<file path="src/rtl/pc_pkg.sv">
// Shared types and default vectors for the fetch PC generator.
package pc_pkg;

   typedef enum logic {
      RUN  = 1'b0,
      PEND = 1'b1
   } pc_state_e;

   // Winning redirect source, lowest to highest priority.
   typedef enum logic [1:0] {
      SEQ  = 2'd0,
      BR   = 2'd1,
      ERET = 2'd2,
      EXC  = 2'd3
   } redir_sel_e;

   localparam int          PC_WIDTH_DEF  = 32;
   localparam logic [31:0] RESET_VEC_DEF = 32'h0000_0000;
   localparam logic [31:0] EXC_VEC_DEF   = 32'h0000_4180;
   localparam int          PC_INC_DEF    = 4;

endpackage

</file>
<file path="src/rtl/pc_gen_if.sv">
// Request/response bundle between the fetch control logic and pc_gen.
// pc_misalign exists only when PC_ALIGN_CHECK_EN is defined.
interface pc_gen_if #(
   parameter int WIDTH = 32
);
   logic             en;
   logic             br_valid;
   logic [WIDTH-1:0] br_target;
   logic             eret_req;
   logic [WIDTH-1:0] epc;
   logic             exc_req;
   logic [WIDTH-1:0] pc;
   logic [WIDTH-1:0] pc_inc;
   logic             redir_pend;
`ifdef PC_ALIGN_CHECK_EN
   logic             pc_misalign;

   modport master (
      output en, br_valid, br_target, eret_req, epc, exc_req,
      input  pc, pc_inc, redir_pend, pc_misalign
   );
   modport slave (
      input  en, br_valid, br_target, eret_req, epc, exc_req,
      output pc, pc_inc, redir_pend, pc_misalign
   );
`else
   modport master (
      output en, br_valid, br_target, eret_req, epc, exc_req,
      input  pc, pc_inc, redir_pend
   );
   modport slave (
      input  en, br_valid, br_target, eret_req, epc, exc_req,
      output pc, pc_inc, redir_pend
   );
`endif
endinterface

</file>
<file path="src/rtl/pc_redirect_arb.sv">
// Fixed-priority redirect select: exc > eret > branch > fall-through.
// The fall-through target is supplied by the caller (pc_inc or a pending target).
module pc_redirect_arb
   import pc_pkg::*;
#(
   parameter int               WIDTH   = PC_WIDTH_DEF,
   parameter logic [WIDTH-1:0] EXC_VEC = WIDTH'(EXC_VEC_DEF)
) (
   input  logic             exc_req_i,
   input  logic             eret_req_i,
   input  logic             br_valid_i,
   input  logic [WIDTH-1:0] epc_i,
   input  logic [WIDTH-1:0] br_target_i,
   input  logic [WIDTH-1:0] fall_tgt_i,
   output redir_sel_e       sel_o,
   output logic [WIDTH-1:0] tgt_o
);

   always_comb begin
      sel_o = SEQ;
      tgt_o = fall_tgt_i;
      if (exc_req_i) begin
         sel_o = EXC;
         tgt_o = EXC_VEC;
      end else if (eret_req_i) begin
         sel_o = ERET;
         tgt_o = epc_i;
      end else if (br_valid_i) begin
         sel_o = BR;
         tgt_o = br_target_i;
      end
   end

endmodule

</file>
<file path="src/rtl/pc_gen.sv">
// Fetch PC register with stall-tolerant redirect capture (RUN/PEND FSM).
// Optional misalignment flag built when PC_ALIGN_CHECK_EN is defined.
module pc_gen
   import pc_pkg::*;
#(
   parameter int               WIDTH     = PC_WIDTH_DEF,
   parameter logic [WIDTH-1:0] RESET_VEC = WIDTH'(RESET_VEC_DEF),
   parameter logic [WIDTH-1:0] EXC_VEC   = WIDTH'(EXC_VEC_DEF),
   parameter int               INC       = PC_INC_DEF
) (
   input  logic     clk,
   input  logic     reset,
   pc_gen_if.slave  bus
);

   pc_state_e        state_q, state_d;
   logic [WIDTH-1:0] pc_q, pc_d;
   logic [WIDTH-1:0] pend_q, pend_d;
   logic [WIDTH-1:0] pc_inc;
   logic [WIDTH-1:0] fall_tgt;
   redir_sel_e       sel;
   logic [WIDTH-1:0] tgt;

   assign pc_inc   = pc_q + WIDTH'(INC);
   // With no new request, a held redirect takes the place of the sequential PC.
   assign fall_tgt = (state_q == PEND) ? pend_q : pc_inc;

   pc_redirect_arb #(
      .WIDTH   (WIDTH),
      .EXC_VEC (EXC_VEC)
   ) u_arb (
      .exc_req_i   (bus.exc_req),
      .eret_req_i  (bus.eret_req),
      .br_valid_i  (bus.br_valid),
      .epc_i       (bus.epc),
      .br_target_i (bus.br_target),
      .fall_tgt_i  (fall_tgt),
      .sel_o       (sel),
      .tgt_o       (tgt)
   );

   always_comb begin
      state_d = state_q;
      pc_d    = pc_q;
      pend_d  = pend_q;
      if (sel == EXC) begin
         pc_d    = tgt;
         pend_d  = '0;
         state_d = RUN;
      end else begin
         case (state_q)
            RUN: begin
               if (bus.en) begin
                  pc_d = tgt;
               end else if (sel != SEQ) begin
                  pend_d  = tgt;
                  state_d = PEND;
               end
            end
            PEND: begin
               if (bus.en) begin
                  pc_d    = tgt;
                  pend_d  = '0;
                  state_d = RUN;
               end else if (sel != SEQ) begin
                  pend_d = tgt;
               end
            end
            default: state_d = RUN;
         endcase
      end
   end

   always_ff @(posedge clk or negedge reset) begin
      if (!reset) begin
         state_q <= RUN;
         pc_q    <= RESET_VEC;
         pend_q  <= '0;
      end else begin
         state_q <= state_d;
         pc_q    <= pc_d;
         pend_q  <= pend_d;
      end
   end

   assign bus.pc         = pc_q;
   assign bus.pc_inc     = pc_inc;
   assign bus.redir_pend = (state_q == PEND);

`ifdef PC_ALIGN_CHECK_EN
   logic misalign_q, misalign_d;

   // Registered alongside pc so the flag describes the PC currently presented.
   assign misalign_d = |pc_d[1:0];

   always_ff @(posedge clk or negedge reset) begin
      if (!reset) misalign_q <= 1'b0;
      else        misalign_q <= misalign_d;
   end

   assign bus.pc_misalign = misalign_q;
`endif

endmodule

</file>
<file path="src/flat_wrapper.sv">
// flat-port wrapper written by rule: the top's interface ports become plain ports
module pc_gen_flat import pc_pkg::*;
#(
   parameter int               WIDTH     = PC_WIDTH_DEF,
   parameter logic [WIDTH-1:0] RESET_VEC = WIDTH'(RESET_VEC_DEF),
   parameter logic [WIDTH-1:0] EXC_VEC   = WIDTH'(EXC_VEC_DEF),
   parameter int               INC       = PC_INC_DEF
)
  (clk, reset, bus_en, bus_br_valid, bus_br_target, bus_eret_req, bus_epc, bus_exc_req, bus_pc, bus_pc_inc, bus_redir_pend);
  pc_gen_if #(.WIDTH(WIDTH)) bus_i ();
  input  logic clk;
  input  logic reset;
  input wire logic [$bits(bus_i.en)-1:0] bus_en;
  input wire logic [$bits(bus_i.br_valid)-1:0] bus_br_valid;
  input wire logic [$bits(bus_i.br_target)-1:0] bus_br_target;
  input wire logic [$bits(bus_i.eret_req)-1:0] bus_eret_req;
  input wire logic [$bits(bus_i.epc)-1:0] bus_epc;
  input wire logic [$bits(bus_i.exc_req)-1:0] bus_exc_req;
  output wire logic [$bits(bus_i.pc)-1:0] bus_pc;
  output wire logic [$bits(bus_i.pc_inc)-1:0] bus_pc_inc;
  output wire logic [$bits(bus_i.redir_pend)-1:0] bus_redir_pend;
  assign bus_i.en = bus_en;
  assign bus_i.br_valid = bus_br_valid;
  assign bus_i.br_target = bus_br_target;
  assign bus_i.eret_req = bus_eret_req;
  assign bus_i.epc = bus_epc;
  assign bus_i.exc_req = bus_exc_req;
  assign bus_pc = bus_i.pc;
  assign bus_pc_inc = bus_i.pc_inc;
  assign bus_redir_pend = bus_i.redir_pend;
  pc_gen #(.WIDTH(WIDTH), .RESET_VEC(RESET_VEC), .EXC_VEC(EXC_VEC), .INC(INC)) u_core (.clk(clk), .reset(reset), .bus(bus_i));
endmodule
</file>
<file path="config.mk">
export PLATFORM = asap7
export DESIGN_NAME = pc_gen_flat
export DESIGN_NICKNAME = d
export VERILOG_FILES = /design/src/rtl/pc_pkg.sv /design/src/rtl/pc_gen_if.sv /design/src/rtl/pc_redirect_arb.sv /design/src/rtl/pc_gen.sv /design/src/flat_wrapper.sv
export SDC_FILE = /design/constraint.sdc
export NUM_CORES = 1
export LEC_CHECK = 0
export BUFFER_PORTS_ARGS = -buffer_cell BUFx2_ASAP7_75t_R
export CORE_MARGIN = 1
export CORE_UTILIZATION = 61
export CORNER = WC
export CTS_BUF_LIST = BUFx4_ASAP7_75t_R
export CTS_CLUSTER_DIAMETER = 10
export CTS_CLUSTER_SIZE = 40
export DETAILED_ROUTE_END_ITERATION = 8
export PLACE_DENSITY = 0.9
export SYNTH_ARGS = -nofsm -noshare
export SYNTH_HDL_FRONTEND = slang
export SYNTH_SLANG_ARGS = --single-unit
</file>
<file path="constraint.sdc">
# times in ps, capacitances in fF
create_clock -name clk -period 1480 [get_ports clk]
set_input_delay 222 -clock clk [delete_from_list [all_inputs] [get_ports clk]]
set_output_delay 222 -clock clk [all_outputs]
set_load 0.5 [all_outputs]
</file>
<file path="asap7_excerpts/config.mk">
# From asap7/config.mk (excerpt)
# A value set with ?= is a default, which the design's own settings replace.
export DONT_USE_CELLS          = *x1p*_ASAP7* *xp*_ASAP7*
export DONT_USE_CELLS          += SDF* ICG*
export MIN_ROUTING_LAYER       ?= M2
export MIN_CLK_ROUTING_LAYER   ?= M4
export MAX_ROUTING_LAYER       ?= M7
</file>
<file path="asap7_excerpts/tech.lef">
# From asap7/lef/asap7_tech_1x_201209.lef (excerpt)
LAYER M2
  TYPE ROUTING ;
  DIRECTION HORIZONTAL ;
  WIDTH 0.018 ;
  PITCH 0.045 0.036 ;
END M2
LAYER M3
  TYPE ROUTING ;
  DIRECTION VERTICAL ;
  PITCH 0.036 ;
  WIDTH 0.018 ;
END M3
LAYER M4
  TYPE ROUTING ;
  DIRECTION HORIZONTAL ;
  PITCH 0.048 ;
  WIDTH 0.024 ;
END M4
LAYER M5
  TYPE ROUTING ;
  DIRECTION VERTICAL ;
  PITCH 0.048 ;
  WIDTH 0.024 ;
END M5
LAYER M6
  TYPE ROUTING ;
  DIRECTION HORIZONTAL ;
  PITCH 0.064 ;
  WIDTH 0.032 ;
END M6
LAYER M7
  TYPE ROUTING ;
  DIRECTION VERTICAL ;
  PITCH 0.064 ;
  WIDTH 0.032 ;
  TYPE ROUTING ;
  DIRECTION VERTICAL ;
END M7
# From asap7/lef/asap7sc7p5t_28_R_1x_220121a.lef (excerpt)
SITE asap7sc7p5t
  CLASS CORE ;
  SIZE 0.054 BY 0.270 ;
END asap7sc7p5t
</file>
<file path="asap7_excerpts/setRC.tcl">
# From asap7/setRC.tcl (excerpt)
# kohm/um and fF/um, for estimates until the routed wires are extracted.
set_layer_rc -layer M2 -resistance 4.62311E-02 -capacitance 1.84542E-01
set_layer_rc -layer M3 -resistance 3.63251E-02 -capacitance 1.53955E-01
set_layer_rc -layer M4 -resistance 2.03083E-02 -capacitance 1.89434E-01
set_layer_rc -layer M5 -resistance 1.93005E-02 -capacitance 1.71593E-01
set_layer_rc -layer M6 -resistance 1.18619E-02 -capacitance 1.76146E-01
set_layer_rc -layer M7 -resistance 1.25311E-02 -capacitance 1.47030E-01
set_wire_rc -signal -resistance 3.23151E-02 -capacitance 1.73323E-01
set_wire_rc -clock -resistance 5.13971E-02 -capacitance 1.44549E-01
</file>
<file path="asap7_excerpts/cells.lib">
/* Excerpt of the cell library that the flow read, with its values unchanged. It holds, for a
   selection of cell families, the type with the most total area after synthesis of run 1. Some
   cells of the worst setup path after layout of run 1 are included. Delay tables are given for some
   arcs of that path, cut to the rows and columns near its slews and loads. Where several tables fit
   an arc's edges, the slowest sets its delay; tables that set no delay on this path are left out.
   Further tables are examples, with their first few index points only. All files have the units and
   conditions of the first. Other cells, attributes and tables are omitted. */
/* asap7/lib/NLDM/asap7sc7p5t_AO_RVT_SS_nldm_211120.lib.gz */
library (asap7sc7p5t_AO_RVT_SS_nldm_211120) {
  delay_model : table_lookup;
  capacitive_load_unit (1,ff);
  leakage_power_unit : "1pW";
  time_unit : "1ps";
  voltage_unit : "1V";
  input_threshold_pct_fall : 50;
  input_threshold_pct_rise : 50;
  nom_temperature : 100;
  nom_voltage : 0.63;
  output_threshold_pct_fall : 50;
  output_threshold_pct_rise : 50;
  slew_lower_threshold_pct_fall : 10;
  slew_lower_threshold_pct_rise : 10;
  slew_upper_threshold_pct_fall : 90;
  slew_upper_threshold_pct_rise : 90;
  operating_conditions (PVT_0P63V_100C) {
    process : 1;
    temperature : 100;
    voltage : 0.63;
  }
  cell (AO21x1_ASAP7_75t_R) {
    area : 0.08748;
    leakage_power () {
      value : 1595.57;
    }
    pin (Y) {
      direction : output;
      function : "(A1 * A2) + (B)";
    }
    pin (A1) {
      direction : input;
      capacitance : 0.514506;
    }
    pin (A2) {
      direction : input;
      capacitance : 0.528252;
    }
    pin (B) {
      direction : input;
      capacitance : 0.529141;
    }
  }
}
/* asap7/lib/NLDM/asap7sc7p5t_INVBUF_RVT_SS_nldm_220122.lib.gz */
library (asap7sc7p5t_INVBUF_RVT_SS_nldm_211120) {
  power_lut_template (power_template_7x7_x1) {
    variable_1 : input_transition_time;
    variable_2 : total_output_net_capacitance;
  }
  cell (BUFx2_ASAP7_75t_R) {
    area : 0.0729;
    leakage_power () {
      value : 1885.9;
    }
    pin (Y) {
      direction : output;
      function : "A";
      internal_power () {
        related_pin : "A";
        rise_power (power_template_7x7_x1) {
          index_1 ("5, 10");
          index_2 ("1.44, 2.88");
          values ( \
            "0.136934, 0.143171", \
            "0.135041, 0.141069" \
          );
        }
      }
    }
    pin (A) {
      direction : input;
      capacitance : 0.5065;
    }
  }
  cell (INVx1_ASAP7_75t_R) {
    area : 0.04374;
    leakage_power () {
      value : 707.158;
    }
    pin (Y) {
      direction : output;
      function : "!A";
    }
    pin (A) {
      direction : input;
      capacitance : 0.578766;
    }
  }
}
/* asap7/lib/NLDM/asap7sc7p5t_OA_RVT_SS_nldm_211120.lib.gz */
library (asap7sc7p5t_OA_RVT_SS_nldm_211120) {
  cell (OA211x2_ASAP7_75t_R) {
    area : 0.11664;
    leakage_power () {
      value : 2244.72;
    }
    pin (Y) {
      direction : output;
      function : "(A1 * B * C) + (A2 * B * C)";
    }
    pin (A1) {
      direction : input;
      capacitance : 0.452518;
    }
    pin (A2) {
      direction : input;
      capacitance : 0.481403;
    }
    pin (B) {
      direction : input;
      capacitance : 0.364942;
    }
    pin (C) {
      direction : input;
      capacitance : 0.375156;
    }
  }
}
/* asap7/lib/NLDM/asap7sc7p5t_SEQ_RVT_SS_nldm_220123.lib */
library (asap7sc7p5t_SEQ_RVT_SS_nldm_220123) {
  lu_table_template (delay_template_7x7) {
    variable_1 : input_net_transition;
    variable_2 : total_output_net_capacitance;
  }
  power_lut_template (passive_power_template_7x1) {
    variable_1 : input_transition_time;
  }
  cell (DFFASRHQNx1_ASAP7_75t_R) {
    area : 0.37908;
    leakage_power () {
      value : 4004.39;
    }
    pin (QN) {
      direction : output;
      function : "IQN";
      timing () {
        related_pin : "CLK";
        timing_sense : non_unate;
        timing_type : rising_edge;
        cell_fall (delay_template_7x7) {
          index_1 ("20, 40");
          index_2 ("2.88, 5.76, 11.52");
          values ( \
            "109.433, 129.978, 162.66", \
            "116.347, 136.878, 169.595" \
          );
        }
      }
    }
    pin (CLK) {
      direction : input;
      capacitance : 0.433982;
      internal_power () {
        when : "(!D * !RESETN * !SETN * !QN)";
        rise_power (passive_power_template_7x1) {
          index_1 ("5, 10");
          values ( \
            "0.212268, 0.210696" \
          );
        }
      }
    }
    pin (D) {
      direction : input;
      capacitance : 0.527811;
    }
    pin (RESETN) {
      direction : input;
      capacitance : 0.704025;
    }
    pin (SETN) {
      direction : input;
      capacitance : 1.02641;
    }
    ff (IQN,IQNN) {
      clear : "!SETN";
      clocked_on : "CLK";
      next_state : "!D";
      preset : "!RESETN";
    }
  }
}
/* asap7/lib/NLDM/asap7sc7p5t_SIMPLE_RVT_SS_nldm_211120.lib.gz */
library (asap7sc7p5t_SIMPLE_RVT_SS_nldm_211120) {
  lu_table_template (delay_template_7x7_x1) {
    variable_1 : input_net_transition;
    variable_2 : total_output_net_capacitance;
  }
  cell (NOR2x1_ASAP7_75t_R) {
    area : 0.08748;
    pin (Y) {
      direction : output;
      function : "(!A * !B)";
      timing () {
        related_pin : "B";
        timing_sense : negative_unate;
        timing_type : combinational;
        cell_rise (delay_template_7x7_x1) {
          index_1 ("40, 80");
          index_2 ("0.72, 1.44");
          values ( \
            "20.4932, 26.8619", \
            "25.4163, 33.7926" \
          );
        }
      }
    }
    pin (A) {
      direction : input;
      capacitance : 0.940205;
    }
    pin (B) {
      direction : input;
      capacitance : 0.955654;
    }
  }
  cell (OR3x1_ASAP7_75t_R) {
    area : 0.08748;
    pin (Y) {
      direction : output;
      function : "(A) + (B) + (C)";
      timing () {
        related_pin : "A";
        timing_sense : positive_unate;
        timing_type : combinational;
        cell_fall (delay_template_7x7_x1) {
          index_1 ("40, 80, 160");
          index_2 ("5.76, 11.52");
          values ( \
            "78.7947, 107.433", \
            "89.0467, 117.685", \
            "102.781, 132.016" \
          );
        }
      }
    }
    pin (A) {
      direction : input;
      capacitance : 0.549179;
    }
    pin (B) {
      direction : input;
      capacitance : 0.510903;
    }
    pin (C) {
      direction : input;
      capacitance : 0.511424;
    }
  }
  cell (XNOR2x2_ASAP7_75t_R) {
    area : 0.16038;
    pin (Y) {
      direction : output;
      function : "(A * B) + (!A * !B)";
      timing () {
        related_pin : "B";
        timing_sense : negative_unate;
        timing_type : combinational;
        when : "!A";
        cell_fall (delay_template_7x7_x1) {
          index_1 ("20, 40");
          index_2 ("1.44, 2.88");
          values ( \
            "55.9515, 61.5495", \
            "61.3654, 66.9726" \
          );
        }
      }
    }
    pin (A) {
      direction : input;
      capacitance : 0.902191;
    }
    pin (B) {
      direction : input;
      capacitance : 0.858791;
    }
  }
}
</file>
# --- Cells and area after synthesis of run 1, for the excerpt's cell types ---
synth_cells_by_type:
  columns: ["cell", "n", "total_area_um2"]
  rows:
  - ["DFFASRHQNx1", 65, 24.640]
  - ["BUFx2", 55, 4.010]
  - ["AO21x1", 44, 3.849]
  - ["OA211x2", 31, 3.616]
  - ["INVx1", 77, 3.368]
  - ["OR3x1", 32, 2.799]
  - ["XNOR2x2", 13, 2.085]
  - ["NOR2x1", 13, 1.137]
  - ["other types (26)", 215, 24.830]
  - ["total", 545, 70.334]

# --- Slew, load and delay along the final worst setup path of run 1 ---
# Loads are pin plus wire capacitance. Wire resistance can move a delay away from a plain table lookup.
layout_launch:
  path_type: "register to output"
  launch_clk_at_ps: 91.4
layout_path_arcs:
  columns: ["cell", "arc", "edge_in_out", "wire_delay_in_ps", "input_transition_ps", "output_load_fF", "arc_delay_ps", "out_arrival_ps"]
  rows:
  - ["DFFASRHQNx1", "CLK->QN", "rise->fall", 0.0, 34.4, 5.98, 136.0, 227.4]
  - ["OR5x1", "A->Y", "fall->fall", 0.5, 90.8, 4.80, 106.7, 334.6]
  - ["OR4x1", "B->Y", "fall->fall", 0.6, 72.0, 12.75, 132.8, 468.0]
  - ["OR3x1", "A->Y", "fall->fall", 1.7, 149.6, 6.20, 102.6, 572.2]
  - ["NOR2x1", "B->Y", "fall->rise", 1.2, 78.0, 1.00, 28.4, 601.9]
  - ["XNOR2x2", "B->Y", "rise->fall", 0.1, 37.2, 0.71, 57.7, 659.7]
  - ["BUFx2", "A->Y", "fall->fall", 0.1, 15.8, 0.64, 28.8, 688.6]
layout_capture:
  arrival_time_ps: 688.7
  required_ps: 1258.0
  path_slack_ps: 569.3

==> qor.txt, run 1 <==
starting density of the core: 62.5%
Total GRT Usage: 13.8%
part of the cycle the worst path needs: 61.5%
P&R area growth vs syn: 17.4%
sequential area share after synthesis: 35.0%
Tightest Hold Check Type: flip-flop to flip-flop
gpl congestion: 0.572
required time of the critical path: 1258 ps
fin area: 82.6 sq um
quantity of hold-fixing buffers added after cts: 0
worst path bufs/invs: 1
Crit path arrival time: 689 ps
ranking of synthesized cells by area: DFFASRHQNx1 (35%), BUFx2 (5.7%), AO21x1 (5.5%)
share of layout cells above drive strength 1: 36.3%
CTS H-tree depth: 3
Sink Count: 65
number of diodes: 0
max-slew violations: 0
Port Buffers: 134
global-route wire length before repair: 2880 microns
post-synth top area cell: DFFASRHQNx1
leak pwr: 789 nW
cts repair resizes: 0
area of the die: 162 sq um
wire per inst: 2.40 microns
CP Capture Type: output pin
largest net degree at the start of global routing: 43
Post-Place Cell Area: 81.2 sq um
number of global-route vias before repair: 5722
CORE AREA: 113 sq um
Crit-path slowest cell: DFFASRHQNx1
most frequent cells in the layout: BUFx2 (139), INVx1 (74), DFFASRHQNx1 (65), TIEHIx1 (65), AO21x1 (44)
CTS tree: done
critical path, cell by cell: OR5x1 -> OR4x1 -> OR3x1 -> NOR2x1 -> XNOR2x2 -> BUFx2
total grt overflow: 0
Worst Tran Pin Value: 254 ps
delay of the slowest cell on the worst path: 136 ps
drt total wl: 1880 microns
Most used DFF post-synth: DFFASRHQNx1
Setup TNS Final: 0 ps
normalized max-slew margin: 20.6%
final hold violations: 0
via total after detailed routing: 6303
Top delay family on crit path: simple AND/OR/NAND/NOR gates
# rows: 39
First-pass DRT Iterations: 4
register bit count reported by yosys: 65
Die Span X: 12.7 microns
fin crit period: 911 ps
most common cell after layout, fill and taps aside: BUFx2
distinct cell type count after synthesis: 34
P per Cell Area: 1110 nW/um^2
boundary pin count: 135
ys async rst share: 100%
detailed placement HPWL: 1380 microns
worst-case clock buffer depth: 2
synth warn: 1
Nets: 770
drt drc: 0
drt via density: 8.05
Post-Synthesis Cells: 545
RSZ-0062 raised after global routing: false
Peak VDD IR: 0.000549 V
final setup violation count: 0
CP max FO: 14
outcome: finished clean
Num CTS Buffers: 9
Die Ht: 12.7 microns
Max Fclk: 1100 MHz
Clk pin slew, worst setup/hold paths: 34 ps
Worst Clk Skew: 6.33 ps
CP Class: flip-flop to output pin
Fillers: 559
Worst-Skew Late Latency: 92 ps
Worst Setup Start Kind: flip-flop
Final ANT Viol Nets: 0
Synth top area share: 35.0%
Max-Cap Viols: 0
clock root cell: BUFx4
Layout Utilization: 73.3%
synthesized area: 70.3 sq um
DRT iter0 DRCs: 229
syn_area_per_cell: 0.129 sq um
post-CTS setup buffer count: 0
## metal layers
layer  share of wire, %  routed length [microns]  vias up  track usage (%)
M2                   28                      527     3246             29.8
M7                    0                        0        -                0
M5                  5.2                       97        0             4.84
M6                    0                        0        0                0
M4                   18                      348      141             4.88
M1                    -                        -     2157                -
M3                   48                      909      759             28.4
## cell usage after synthesis, types with 3 or more instances
master       number
NOR3x1            3
OAI22x1          23
AO32x1           18
AOI21x1          13
AO21x1           44
NAND2x1          22
OR5x1             5
AO22x1           20
OR3x1            32
OAI21x1          23
AND2x2           24
AOI22x1           3
OR2x2             8
OR4x1            10
BUFx3             4
AND3x1            5
AO221x1           5
BUFx2            55
OA211x2          31
XNOR2x2          13
DFFASRHQNx1      65
OA21x2           16
INVx1            77
NOR2x1           13
AOI211x1          4
## state kept, by name (all words and copies together) (netlist names)
signal / cells
u_core.bus.redir_pend: 1
u_core.bus.pc: 32
u_core.pend_q: 32
## cells by family after synthesis
| group | Yosys count | synth area share, % |
|---|---|---|
| xor gates and xnor gates | 15 | 3.44 |
| DFF | 65 | 35.0 |
| buffers and inverters | 137 | 11.2 |
| AOI/OAI and AO/OA | 204 | 34.2 |
| other | 1 | 0.0622 |
| and+or+nand+nor | 123 | 16.0 |
## metrics by stage
step | hold WS [ps] | setup slack, ps | power (mW) | cells
after floorplan | 78.6 | 793 | 0.0577 | 609
after global placement | 81.3 | 689 | 0.0658 | 767
after detailed placement | 83.1 | 679 | 0.0664 | 767
after CTS | 82.7 | 574 | 0.0908 | 783
after global routing | 86.3 | 553 | 0.0940 | 783
final | 84.2 | 569 | 0.0916 | 783
## cell type report
class	instances	area, sq um	area share (%)
Tap cell	78	2.27	2.75
Clock inverter	7	0.481	0.583
Tie cell	65	2.84	3.44
Clock buffer	9	0.919	1.11
Sequential cell	65	24.6	29.8
Inverter	77	3.41	4.13
Timing Repair Buffer	140	10.2	12.4
Multi-Input combinational cell	342	37.8	45.8
## report_power, final
| part | total [mW] | switching [mW] | internal (mW) |
|---|---|---|---|
| sequential | 0.0350 | 0.00347 | 0.0314 |
| clock | 0.0254 | 0.0155 | 0.00985 |
| combinational | 0.0311 | 0.0158 | 0.0147 |
| total | 0.0915 | 0.0348 | 0.0560 |
## worst register-to-register path, stage delays in order (launching register included)
cell         delay (ps)
DFFASRHQNx1         132
OR5x1               109
OR4x1               133
OR3x1               104
OR4x1                68
AO32x1               54
AO32x1               49
## worst paths after layout
kind                                               startpoint  cells after the start  slack, ps                            end
worst max register to register   u_core.bus.pc[3]$_DFFE_PN0P_                      6        825  u_core.pend_q[31]$_DFFE_PN0P_
worst min register to register  u_core.pend_q[10]$_DFFE_PN0P_                      1         84  u_core.pend_q[10]$_DFFE_PN0P_
worst min-delay path            u_core.pend_q[10]$_DFFE_PN0P_                      1         84  u_core.pend_q[10]$_DFFE_PN0P_
max in group asynchronous                               reset                      2       1142   u_core.bus.pc[8]$_DFFE_PN0P_
worst max-delay path             u_core.bus.pc[2]$_DFFE_PN0P_                      6        569                 bus_pc_inc[31]
min in group asynchronous                               reset                      1        160   u_core.pend_q[9]$_DFFE_PN0P_
Note: power is estimated with default switching activity, not from simulation.
==> inputs of run 2 (changes only) <==
--- a/config.mk
+++ b/config.mk
@@ -7,13 +7,13 @@
 export LEC_CHECK = 0
 export BUFFER_PORTS_ARGS = -buffer_cell BUFx2_ASAP7_75t_R
 export CORE_MARGIN = 1
-export CORE_UTILIZATION = 61
+export CORE_UTILIZATION = 56
 export CORNER = WC
 export CTS_BUF_LIST = BUFx4_ASAP7_75t_R
 export CTS_CLUSTER_DIAMETER = 10
 export CTS_CLUSTER_SIZE = 40
 export DETAILED_ROUTE_END_ITERATION = 8
-export PLACE_DENSITY = 0.9
+export PLACE_DENSITY = 0.84
 export SYNTH_ARGS = -nofsm -noshare
 export SYNTH_HDL_FRONTEND = slang
 export SYNTH_SLANG_ARGS = --single-unit
==> constraint.sdc (replaced) <==
# times in ps, capacitances in fF
create_clock -name clk -period 950 [get_ports clk]
set_input_delay 142.5 -clock clk [delete_from_list [all_inputs] [get_ports clk]]
set_output_delay 142.5 -clock clk [all_outputs]
set_load 0.5 [all_outputs]
==> run 2 against run 1 <==
Net effect:
- combinational power increased by 55%
- clock-buffer cell count increased by 2
- register-to-register slack got worse by 530 ps
- setup slack got worse by 450 ps
- flip-flop and latch count unchanged
- die area increased by 7.5%
- sequential share of layout area decreased by 0.058 points
- wire length decreased by 1.9%
- non-clock buffer count decreased by 1
- design area increased by 0.19%
- clock power increased by 63%
- largest power group unchanged
==> qor.txt, run 2 (same netlist as run 1, synthesis figures left out) <==
# rows: 41
critical path, cell by cell: OR5x1 -> OR4x1 -> OR3x1 -> NOR2x1 -> XNOR2x2 -> BUFx2
Final ANT Viol Nets: 0
Comb pwr share: 33.5%
max-slew violations: 0
boundary pin count: 135
area of the die: 174 sq um
worst-case clock buffer depth: 2
via total after detailed routing: 6155
gpl congestion: 0.584
reg2reg path depth: 6
total power: 0.144 mW
largest net degree at the start of global routing: 45
Total GRT Usage: 12.8%
wire per inst: 2.35 microns
Worst Tran Pin Value: 271 ps
fin crit period: 827 ps
Peak VDD IR: 0.000896 V
CTS H-tree depth: 3
cts repair resizes: 0
quantity of hold-fixing buffers added after cts: 0
delay of the slowest cell on the worst path: 136 ps
Crit-path slowest cell: DFFASRHQNx1
detailed placement HPWL: 1330 microns
Port Buffers: 134
Setup TNS Final: 0 ps
RSZ-0062 raised after global routing: false
end of the worst register-to-register path: u_core.pend_q[31]$_DFFE_PN0P_
CP max FO: 14
drt drc: 0
Worst Setup Start Kind: flip-flop
number of diodes: 0
Worst Clk Skew: 6.81 ps
P&R area growth vs syn: 17.6%
Sink Count: 65
pre-CTS setup slack: 229 ps
CP Class: flip-flop to output pin
PnR worst setup slack: 123 ps
P per Cell Area: 1740 nW/um^2
Seq pwr share: 37.7%
Die Span X: 13.2 microns
share of layout cells above drive strength 1: 36.2%
drt total wl: 1850 microns
required time of the critical path: 808 ps
fin area: 82.7 sq um
Crit path arrival time: 685 ps
number of global-route vias before repair: 5590
r2r startpoint: u_core.bus.pc[2]$_DFFE_PN0P_
part of the cycle the worst path needs: 87.1%
normalized max-slew margin: 15.5%
most frequent cells in the layout: BUFx2 (137), INVx1 (74), DFFASRHQNx1 (65), TIEHIx1 (65), AO21x1 (44)
Nets: 769
most common cell after layout, fill and taps aside: BUFx2
P_sw: 0.0531 mW
Clock power frac: 28.8%
starting density of the core: 56.8%
Num CTS Buffers: 9
Reg area: 24.6 sq um
post-CTS setup buffer count: 0
CP Capture Type: output pin
First-pass DRT Iterations: 4
Max Fclk: 1210 MHz
outcome: finished clean
internal cell power: 0.0898 mW
Multi-input gate area: 37.8 sq um
CORE AREA: 124 sq um
Max-Cap Viols: 0
Die Ht: 13.2 microns
FF-to-FF setup slack: 295 ps
drt via density: 7.83
clock root cell: BUFx4
hold_ws: 77.6 ps
Worst-Skew Late Latency: 92 ps
Fillers: 654
global-route wire length before repair: 2900 microns
final setup violation count: 0
final hold violations: 0
CTS tree: done
leak pwr: 791 nW
Clk pin slew, worst setup/hold paths: 35 ps
Post-Place Cell Area: 81.2 sq um
Tightest Hold Check Type: input port to asynchronous set/reset pin
Sw Ratio: 37.0%
total grt overflow: 0
DRT iter0 DRCs: 206
[run 2: cell count changes in the layout (fill, tap and decap cells not counted)]
cell / previous run / this run
INVx3: 1 / 2
BUFx3: 1 / 2
BUFx2: 139 / 137
BUFx4: 9 / 11
INVx2: 7 / 4
[run 2: cell type report]
type	instances	share of cell area [%]
Sequential cell	65	29.8
Timing Repair Buffer	139	12.3
Inverter	77	4.12
Tap cell	82	2.89
Multi-Input combinational cell	342	45.7
Tie cell	65	3.44
Clock buffer	11	1.36
Clock inverter	5	0.458
[run 2: through the flow]
step | utilization (%) | std cells
after floorplan | - | 609
after global placement | 65.6 | 770
after detailed placement | 65.6 | 770
after CTS | 66.9 | 786
after global routing | 66.9 | 786
final | 66.9 | 786
[run 2: how the worst max path moves through the flow]
stage	to	startpoint	slack [ps]	depth (start not counted)
after global placement	bus_pc_inc[31]	u_core.bus.pc[2]$_DFFE_PN0P_	237	6
after floorplan	bus_pc_inc[19]	u_core.bus.pc[2]$_DFFE_PN0P_	342	7
final	bus_pc_inc[31]	u_core.bus.pc[2]$_DFFE_PN0P_	123	6
after CTS	bus_pc_inc[31]	u_core.bus.pc[2]$_DFFE_PN0P_	124	6
after global routing	bus_pc_inc[31]	u_core.bus.pc[2]$_DFFE_PN0P_	102	6
after detailed placement	bus_pc_inc[31]	u_core.bus.pc[2]$_DFFE_PN0P_	229	6
[run 2: power by group through the flow]
stage | registers, mW | clock network, mW | logic (mW)
6_report | 0.0542 | 0.0414 | 0.0481
5_1_grt | 0.0545 | 0.0433 | 0.0505
4_1_cts | 0.0541 | 0.0416 | 0.0477
3_5_place_dp | 0.0553 | 0 | 0.0475
3_3_place_gp | 0.0550 | 0 | 0.0471
2_1_floorplan | 0.0542 | 0 | 0.0353
[run 2: critical path: cells and delay by family, from the launching register on]
| kind | cells | cell delay, ps |
|---|---|---|
| XOR/XNOR | 1 | 57 |
| buffers and inverters | 1 | 29 |
| AND/OR/NAND/NOR | 4 | 365 |
| flip-flops | 1 | 136 |
[run 2: routing by layer]
metal  GRT usage, %  routed length (microns)  vias up  part of all wire, %
M1                -                        -     2155                    -
M2             30.7                      585     3221                   32
M3             24.3                      859      680                   47
M4             4.25                      327       99                   18
M5             4.12                       74        0                  4.0
M6                0                        0        0                    0
M7                0                        0        -                    0
